--- src/rtl/runctrl_pkg.sv ---
// runctrl_pkg: shared types for the core run controller.
//   cmd_op_e : 3-bit host command codes (code 7 is unassigned and always illegal)
//   state_e  : run controller sequencer states
package runctrl_pkg;

  typedef enum logic [2:0] {
    OP_NOP    = 3'd0,
    OP_RUN    = 3'd1,
    OP_HALT   = 3'd2,
    OP_STEP   = 3'd3,
    OP_MEM_RD = 3'd4,
    OP_MEM_WR = 3'd5,
    OP_SET_BP = 3'd6
  } cmd_op_e;

  typedef enum logic [2:0] {
    ST_BOOT   = 3'd0,
    ST_HALTED = 3'd1,
    ST_RUN    = 3'd2,
    ST_STEP   = 3'd3,
    ST_MEM    = 3'd4
  } state_e;

endpackage

--- src/rtl/core_run_controller.sv ---
// core_run_controller: run/halt/step sequencer and data-RAM arbiter for the
// RV32I single-cycle core.
//
// Optional feature macro: RUNCTRL_BREAKPOINT_EN (PC breakpoint register).
//
// Ports
//   clk, rst            clock (rising edge), asynchronous active-high reset
//   cmd_valid/cmd_ready host command handshake
//   cmd_op/addr/wdata   command fields, latched on accept
//   rsp_valid/err/data  one response pulse per accepted command (plus one
//                       unsolicited pulse on a breakpoint hit)
//   pc                  core program counter (observed)
//   core_ram_*          core-side RAM port
//   ram_*               data RAM port (asynchronous read data)
//   core_en             PC register enable to the core
//   halted              high in HALTED
//   cycle_cnt           saturating count of cycles with core_en=1
//   dbg_state           current sequencer state
//
// Handshake: a command transfers on a cycle where cmd_valid && cmd_ready;
// rsp_valid is a one-cycle pulse that is never back-pressured.
module core_run_controller
  import runctrl_pkg::*;
#(
  parameter int RAM_DEPTH = 64,
  parameter int WORD_SIZE = 32,
  parameter int BOOT_HOLD = 4,
  parameter int CNT_WIDTH = 32,
  localparam int AW = $clog2(RAM_DEPTH)
) (
  input  logic                 clk,
  input  logic                 rst,
  input  logic                 cmd_valid,
  output logic                 cmd_ready,
  input  logic [2:0]           cmd_op,
  input  logic [AW-1:0]        cmd_addr,
  input  logic [WORD_SIZE-1:0] cmd_wdata,
  output logic                 rsp_valid,
  output logic                 rsp_err,
  output logic [WORD_SIZE-1:0] rsp_data,
  input  logic [31:0]          pc,
  input  logic                 core_ram_we,
  input  logic [AW-1:0]        core_ram_addr,
  input  logic [WORD_SIZE-1:0] core_ram_wdata,
  output logic                 ram_we,
  output logic [AW-1:0]        ram_addr,
  output logic [WORD_SIZE-1:0] ram_wdata,
  input  logic [WORD_SIZE-1:0] ram_rdata,
  output logic                 core_en,
  output logic                 halted,
  output logic [CNT_WIDTH-1:0] cycle_cnt,
  output state_e               dbg_state
);

  localparam int BW = $clog2(BOOT_HOLD + 1);

  state_e                 state_q, state_d;
  logic [BW-1:0]          boot_q;
  logic [2:0]             op_q;
  logic [AW-1:0]          addr_q;
  logic [WORD_SIZE-1:0]   wdata_q;
  logic                   rsp_valid_q, rsp_err_q, rsp_live_q;
  logic [WORD_SIZE-1:0]   rsp_data_q;
  logic [CNT_WIDTH-1:0]   cnt_q;

  logic                   accept, bp_hit, bp_load;
  logic                   rsp_set, rsp_err_d, rsp_live_d;
  logic [WORD_SIZE-1:0]   rsp_data_d;
  logic [WORD_SIZE-1:0]   pc_word;

  assign pc_word = WORD_SIZE'(pc);

`ifdef RUNCTRL_BREAKPOINT_EN
  logic [31:0] bp_q;
  logic        bp_valid_q;

  // The gate is combinational so the core never advances past the
  // breakpoint PC. A breakpoint stays armed after it fires: resume with STEP
  // (which ignores it) before issuing RUN again.
  assign bp_hit = (state_q == ST_RUN) && bp_valid_q && (pc == bp_q);

  always_ff @(posedge clk or posedge rst) begin
    if (rst) begin
      bp_q       <= '0;
      bp_valid_q <= 1'b0;
    end else if (bp_load) begin
      bp_q       <= cmd_wdata[31:0];
      bp_valid_q <= 1'b1;
    end
  end
`else
  assign bp_hit = 1'b0;
`endif

  assign core_en   = ((state_q == ST_RUN) || (state_q == ST_STEP)) && !bp_hit;
  // Commands are refused on the breakpoint-hit cycle so the unsolicited
  // response cannot collide with a command response.
  assign cmd_ready = (state_q == ST_HALTED) || ((state_q == ST_RUN) && !bp_hit);
  assign accept    = cmd_valid && cmd_ready;
  assign halted    = (state_q == ST_HALTED);
  assign dbg_state = state_q;
  assign cycle_cnt = cnt_q;
  assign rsp_valid = rsp_valid_q;
  assign rsp_err   = rsp_err_q;
  // A STEP response reports the PC after the step; that value only exists
  // on the pc input during the response cycle itself.
  assign rsp_data  = rsp_live_q ? pc_word : rsp_data_q;

  always_comb begin
    state_d    = state_q;
    rsp_set    = 1'b0;
    rsp_err_d  = 1'b0;
    rsp_live_d = 1'b0;
    rsp_data_d = pc_word;
    bp_load    = 1'b0;
    case (state_q)
      ST_BOOT: begin
        if (boot_q <= BW'(1)) state_d = ST_HALTED;
      end
      ST_HALTED: begin
        if (accept) begin
          case (cmd_op_e'(cmd_op))
            OP_NOP, OP_HALT: rsp_set = 1'b1;
            OP_RUN: begin
              state_d = ST_RUN;
              rsp_set = 1'b1;
            end
            OP_STEP:              state_d = ST_STEP;
            OP_MEM_RD, OP_MEM_WR: state_d = ST_MEM;
            OP_SET_BP: begin
              rsp_set = 1'b1;
`ifdef RUNCTRL_BREAKPOINT_EN
              bp_load = 1'b1;
`else
              rsp_err_d = 1'b1;
`endif
            end
            default: begin
              rsp_set   = 1'b1;
              rsp_err_d = 1'b1;
            end
          endcase
        end
      end
      ST_RUN: begin
        if (bp_hit) begin
          state_d = ST_HALTED;
          rsp_set = 1'b1;
        end else if (accept) begin
          rsp_set = 1'b1;
          if (cmd_op == OP_HALT)     state_d   = ST_HALTED;
          else if (cmd_op != OP_NOP) rsp_err_d = 1'b1;
        end
      end
      ST_STEP: begin
        state_d    = ST_HALTED;
        rsp_set    = 1'b1;
        rsp_live_d = 1'b1;
      end
      ST_MEM: begin
        state_d = ST_HALTED;
        rsp_set = 1'b1;
        if (op_q == OP_MEM_RD) rsp_data_d = ram_rdata;
      end
      default: state_d = ST_BOOT;
    endcase
  end

  always_ff @(posedge clk or posedge rst) begin
    if (rst) begin
      state_q     <= ST_BOOT;
      boot_q      <= BW'(BOOT_HOLD);
      op_q        <= '0;
      addr_q      <= '0;
      wdata_q     <= '0;
      rsp_valid_q <= 1'b0;
      rsp_err_q   <= 1'b0;
      rsp_live_q  <= 1'b0;
      rsp_data_q  <= '0;
      cnt_q       <= '0;
    end else begin
      state_q     <= state_d;
      if ((state_q == ST_BOOT) && (boot_q != '0)) boot_q <= boot_q - BW'(1);
      if (accept) begin
        op_q    <= cmd_op;
        addr_q  <= cmd_addr;
        wdata_q <= cmd_wdata;
      end
      rsp_valid_q <= rsp_set;
      rsp_err_q   <= rsp_err_d;
      rsp_live_q  <= rsp_live_d;
      if (rsp_set) rsp_data_q <= rsp_data_d;
      if (core_en && (cnt_q != '1)) cnt_q <= cnt_q + CNT_WIDTH'(1);
    end
  end

  // Host owns the RAM only during MEM; the core cannot store while stalled.
  always_comb begin
    ram_we    = core_ram_we & core_en;
    ram_addr  = core_ram_addr;
    ram_wdata = core_ram_wdata;
    if (state_q == ST_MEM) begin
      ram_we    = (op_q == OP_MEM_WR);
      ram_addr  = addr_q;
      ram_wdata = wdata_q;
    end
  end

endmodule

--- config.mk ---
export PLATFORM = asap7
export DESIGN_NAME = core_run_controller
export DESIGN_NICKNAME = d
export VERILOG_FILES = /design/src/rtl/runctrl_pkg.sv /design/src/rtl/core_run_controller.sv
export SDC_FILE = /design/constraint.sdc
export NUM_CORES = 1
export LEC_CHECK = 0
export ABC_AREA = 0
export CORE_MARGIN = 1
export CORE_UTILIZATION = 60
export CORNER = WC
export CTS_CLUSTER_DIAMETER = 20
export DETAILED_ROUTE_END_ITERATION = 8
export DONT_BUFFER_PORTS = 1
export PLACE_DENSITY = 0.78
export SLEW_MARGIN = 20
export SYNTH_ARGS = -nofsm -noshare
export SYNTH_HDL_FRONTEND = slang
export SYNTH_SLANG_ARGS = --single-unit
--- constraint.sdc ---
# times in ps, capacitances in fF
create_clock -name clk -period 1320 [get_ports clk]
set_clock_uncertainty 15 [all_clocks]
set_input_delay 396 -clock clk [delete_from_list [all_inputs] [get_ports clk]]
set_output_delay 396 -clock clk [all_outputs]
set_load 0.5 [all_outputs]
* Word-level counts from Yosys, hierarchy flattened *
Cells that the tools add are included.

operators by class
  reductions and logical operators = 14
  add/subtract/negate cells = 2
  muxes and demuxes = 23
  bitwise gates (word level) = 1
  $lt $le $gt $ge = 1
  equal/unequal tests = 17

operators with widths
  kind                                                    number
  two-way mux 32 bit                                      4
  adder 32 x 1 -> 32 bit (second input constant)          1
  inequality test 32 bit (second input constant)          1
  == test 3 bit (second input constant)                   5
  == test 3 x 2 -> 1 bit (second input constant)          4
  two-way mux 3 bit                                       4
  one-hot mux 3 bit (4 select lines)                      1
  two-way mux 1 bit                                       10
  one-hot mux 3 bit (3 select lines)                      1
  == test 3 x 1 -> 1 bit (second input constant)          2
  logical NOT 3 bit                                       2
  two-way mux 6 bit                                       1
  nonzero test 3 bit                                      2
  OR reduction 6 bit                                      1
  AND reduction 5 bit                                     1
  inequality test 2 x 1 -> 1 bit (second input constant)  2
  inequality test 2 bit (second input constant)           2
  inequality test 4 x 1 -> 1 bit (second input constant)  1
  OR reduction 2 bit                                      2
  <= comparator 3 x 1 -> 1 bit (second input constant)    1
  logical AND 1 bit                                       3
  one-hot mux 1 bit (3 select lines)                      1
  OR reduction 3 bit                                      1
  subtractor 3 x 1 -> 3 bit (second input constant)       1
  3 further kinds                                         4

word-level totals
  word-level logic and storage cells = 68
  bits in registers = 114
  output and inout port bits = 111
  input bits = 147

* Depth between registers and ports, before layout *
  word-level depth = 5
  mapped depth = 8
  depth with buffers taken out = 5

* Worst setup path before layout *
OpenSTA, ideal clock, no wires.

  path type = input to output
  from = input port core_ram_addr[0]
  to = output port ram_addr[0]
  cell stages on the path = 1
  data required time = 909.0 ps
  buffers on the path = 0
  arrival = 422.9 ps
  slack = 486.1 ps
  cell sequence = AO21x1

on the way
  cells in the longest elaborated chain, start to end = 1

ends and longest elaborated chain
  what                RTL line                    RTL
  start: declaration  core_run_controller.sv:43   input logic [AW-1:0] core_ram_addr,
  two-way mux 6 bit   core_run_controller.sv:202  if (state_q == ST_MEM) begin
  end: declaration    core_run_controller.sv:46   output logic [AW-1:0] ram_addr,

No other way between the ends.

* Worst setup path in the final report *
  from = register state_q[2], in the netlist dbg_state[2]
  to = output port ram_wdata[18]

on the way
  cells in the longest elaborated chain, start to end = 2

ends and longest elaborated chain
  what                      RTL line                    RTL
  start: declaration        core_run_controller.sv:57   state_e state_q, state_d;
  start signal: assignment  core_run_controller.sv:182  state_q <= state_d;
  == test 3 bit             core_run_controller.sv:202
  two-way mux 32 bit        core_run_controller.sv:202
  end: declaration          core_run_controller.sv:47   output logic [WORD_SIZE-1:0] ram_wdata,

No other way between the ends.

==> results by group <==
Layout
  – Syn-to-layout area delta: 10.9%
  – N_diodes: 0
  – Fin nets: 973
  – Share of layout cells above drive strength 1: about a third
  – Final Instance Count excl. Fillers: about 940
  – Final instance area: between 100 and 150 um^2
  – Final Util: about two thirds

Floorplanning
  – Die Wd: 15.0 um
  – DIE HEIGHT: 15.0 um
  – Core Region: 169 um^2
  – Initial Util: 60.6%
  – Std cell rows: 48
  – Die area: 226 um^2
  – Top-Level Pins: ~260

STA
  – Final Slew Violations: 0
  – Fmax: 1.04 GHz
  – Fin worst setup slack: 357 ps
  – Final period utilization: between 70% and 80%
  – Unrepaired setup endpoints after global routing: false
  – Hold slack: roughly 73 ps
  – Slew HR: 24.3%
  – Hold Fails Final Rpt: 0
  – Setup violators final: 0
  – Setup_tns: 0 ps
  – Worst Max-Slew Pin Slew: 242 ps
  – Min Tclk post-route: 963 ps

Clock network
  – Post-CTS Resized: 0
  – CTS tree: done
  – Worst skew pair latency: 123 ps
  – Hold buffers post-CTS: 0
  – Deepest clock path buffer count: 2
  – Setup Fix Bufs, Post-CTS: 0
  – Reg clk slew, reported paths: 21 ps
  – Root Buffer: BUFx4
  – # H-tree levels: 4
  – CTS Buf Count: 17
  – CTS Sinks: between 100 and 150

Power
  – PD cells: ~3600 nW/um^2
  – Worst VDD drop: 1.24 mV
  – Final Power: 0.411 mW
  – Lkg Pwr: about 1100 nW

Logic synthesis
  – Adder-cell share of the synthesized area: 0%
  – Mapped cell area: 102 um^2
  – Ys Warns: 1
  – Largest family of logic cells by synthesized area: compound AO/OA/AOI/OAI gates
  – Simple-gate share of the synthesized area: 19.6%
  – Seq/Total Area, Yosys: 42.3%
  – #FFs+latches synth: about 110
  – Cell taking the most area after synthesis: DFFASRHQNx1
  – Compound-Gate Fraction of Synth Area: 27.1%
  – Asr flop ratio synth: 100%
  – Synthesized instance count: 728
  – Leading cell type by number of instances after synthesis: DFFASRHQNx1
  – Avg Cell Area, Syn: 0.140 um^2
  – Synth unique cells: 35
  – Top-area cell type share of the netlist area: 42.3%
  – Most area-consuming cells after synthesis: DFFASRHQNx1 (42%), AO21x1 (9.3%), OA21x2 (7.5%)
  – Xor/xnor share of the synthesized area: 3.38%
  – Commonest cells in the synthesized netlist: DFFASRHQNx1 (114), AO21x1 (109), INVx1 (80), OA21x2 (75), AND2x2 (74)
  – Post-synth top flop: DFFASRHQNx1

Placement
  – Global placement routability congestion: 0.582
  – Dpl cell area: 107 um^2
  – DP Cell Count: ~900
  – Port buffer count: 0
  – DP HPWL: approximately 1.6 mm
  – Pre-CTS setup slack: around 480 ps

Setup path
  – Worst Path Required: 909 ps
  – CP endpoint kind: primary output
  – Worst Path Arrival: 552 ps
  – Setup crit start kind: flop
  – Critical Setup Path Class: flop to primary output
  – CP Max Fanout: 77

Route
  – M3 WL: 996 um
  – Vias per cell: 7.38
  – Routed Antenna Nets: 0
  – Initial DRC count: 208
  – DRC violations left: 0
  – Detailed Routing Iterations Pass 1: 3
  – M4 wire len: 240 um
  – WL M2: 684 um
  – Post-Route WL: 2.09 mm
  – Via count: slightly below 7000
  – Wire per inst: 2.24 um

Worst hold path
  – HP Class: flop to flop

Global routing
  – GRT Total Usage: 11.0%
  – Vias in the first global route: approximately 6700
  – First-pass GRT wire length: 3.24 mm
  – Grt ovf: 0
  – Largest net degree at the start of global routing: 83

Job
  – Max-Cap Viols: 0

Status
  – Outcome: finished clean
==> where the power goes <==
part	switching, mW	leakage (nW)	total, mW	internal (mW)
Sequential	0.0186	274	0.136	0.118
Clock	0.0353	105	0.0927	0.0574
Combinational	0.0840	758	0.182	0.0974
==> placed cells by master, fill, tap and decap left out, types with 4 or more instances in the layout <==
master       synthesis  final
OR3x1                4      4
NOR2x1              52     52
TIEHIx1              1    114
INVx4                0      5
AOI21x1             12     12
XNOR2x1              6      6
AND3x1              15     15
AND2x2              74     74
BUFx10               0     26
NAND2x1             45     45
AND4x1               7      7
BUFx2               41      6
INVx1               80     79
OR4x2                6      6
DFFASRHQNx1        114    114
OA21x2              75     75
XNOR2x2             15     15
AO21x1             109    108
INVx2                5      5
AO211x2             32     32
==> layout make-up <==
| type | count | area, um^2 |
|---|---|---|
| fillers | 916 | 55.4 |
| tie cells | 114 | 4.99 |
| clock inverters | 9 | 0.802 |
| multi-input cells | 479 | 51.1 |
| inverters | 85 | 3.83 |
| flip-flops and latches | 114 | 43.2 |
| repair buffers | 15 | 2.03 |
| clock buffers | 23 | 4.46 |
| well taps | 96 | 2.80 |
==> state kept, by name (all words and copies together), names as in the netlist <==
| name | flops |
|---|---|
| boot_q | 3 |
| wdata_q | 32 |
| op_q | 3 |
| rsp_live_q | 1 |
| rsp_data_q | 32 |
| addr_q | 6 |
| dbg_state | 3 |
| rsp_err | 1 |
| rsp_valid | 1 |
| cycle_cnt | 32 |
==> cell families after synthesis <==
family	count (synthesis)
DFF	114
other	1
and+or+nand+nor	220
AOI/OAI and AO/OA	238
buffers and inverters	134
xor gates and xnor gates	21
==> worst max-delay path: stages, from the launching register on <==
cell and delay (ps):
DFFASRHQNx1 136, INVx2 40, NAND2x1 29, BUFx5 108, NOR2x1 47, AO21x1 42
==> worst paths after layout <==
kind                                           from                    endpoint  slack (ps)  depth (start not counted)
max                        dbg_state[2]$_DFFE_PP0P_               ram_wdata[18]         357                          5
min                           boot_q[2]$_DFFE_PP1P_       boot_q[2]$_DFFE_PP1P_          73                          1
max reg2reg                dbg_state[2]$_DFFE_PP0P_  rsp_data_q[22]$_DFFE_PP0P_         695                          7
min reg2reg                   boot_q[2]$_DFFE_PP1P_       boot_q[2]$_DFFE_PP1P_          73                          1
max in group asynchronous                       rst       boot_q[2]$_DFFE_PP1P_         755                          2
min in group asynchronous                       rst       addr_q[1]$_DFFE_PP0P_         258                          1
==> metal layers <==
| metal | global-route usage, % | part of all wire [%] | vias to the layer above |
|---|---|---|---|
| M1 | - | - | 2483 |
| M2 | 22.4 | 33 | 3739 |
| M3 | 21.1 | 48 | 503 |
| M4 | 5.52 | 11 | 177 |
| M5 | 5.56 | 8.2 | 0 |
| M6 | 0 | 0 | 0 |
| M7 | 0 | 0 | - |
No activity file was read; power rests on OpenSTA's default activity.
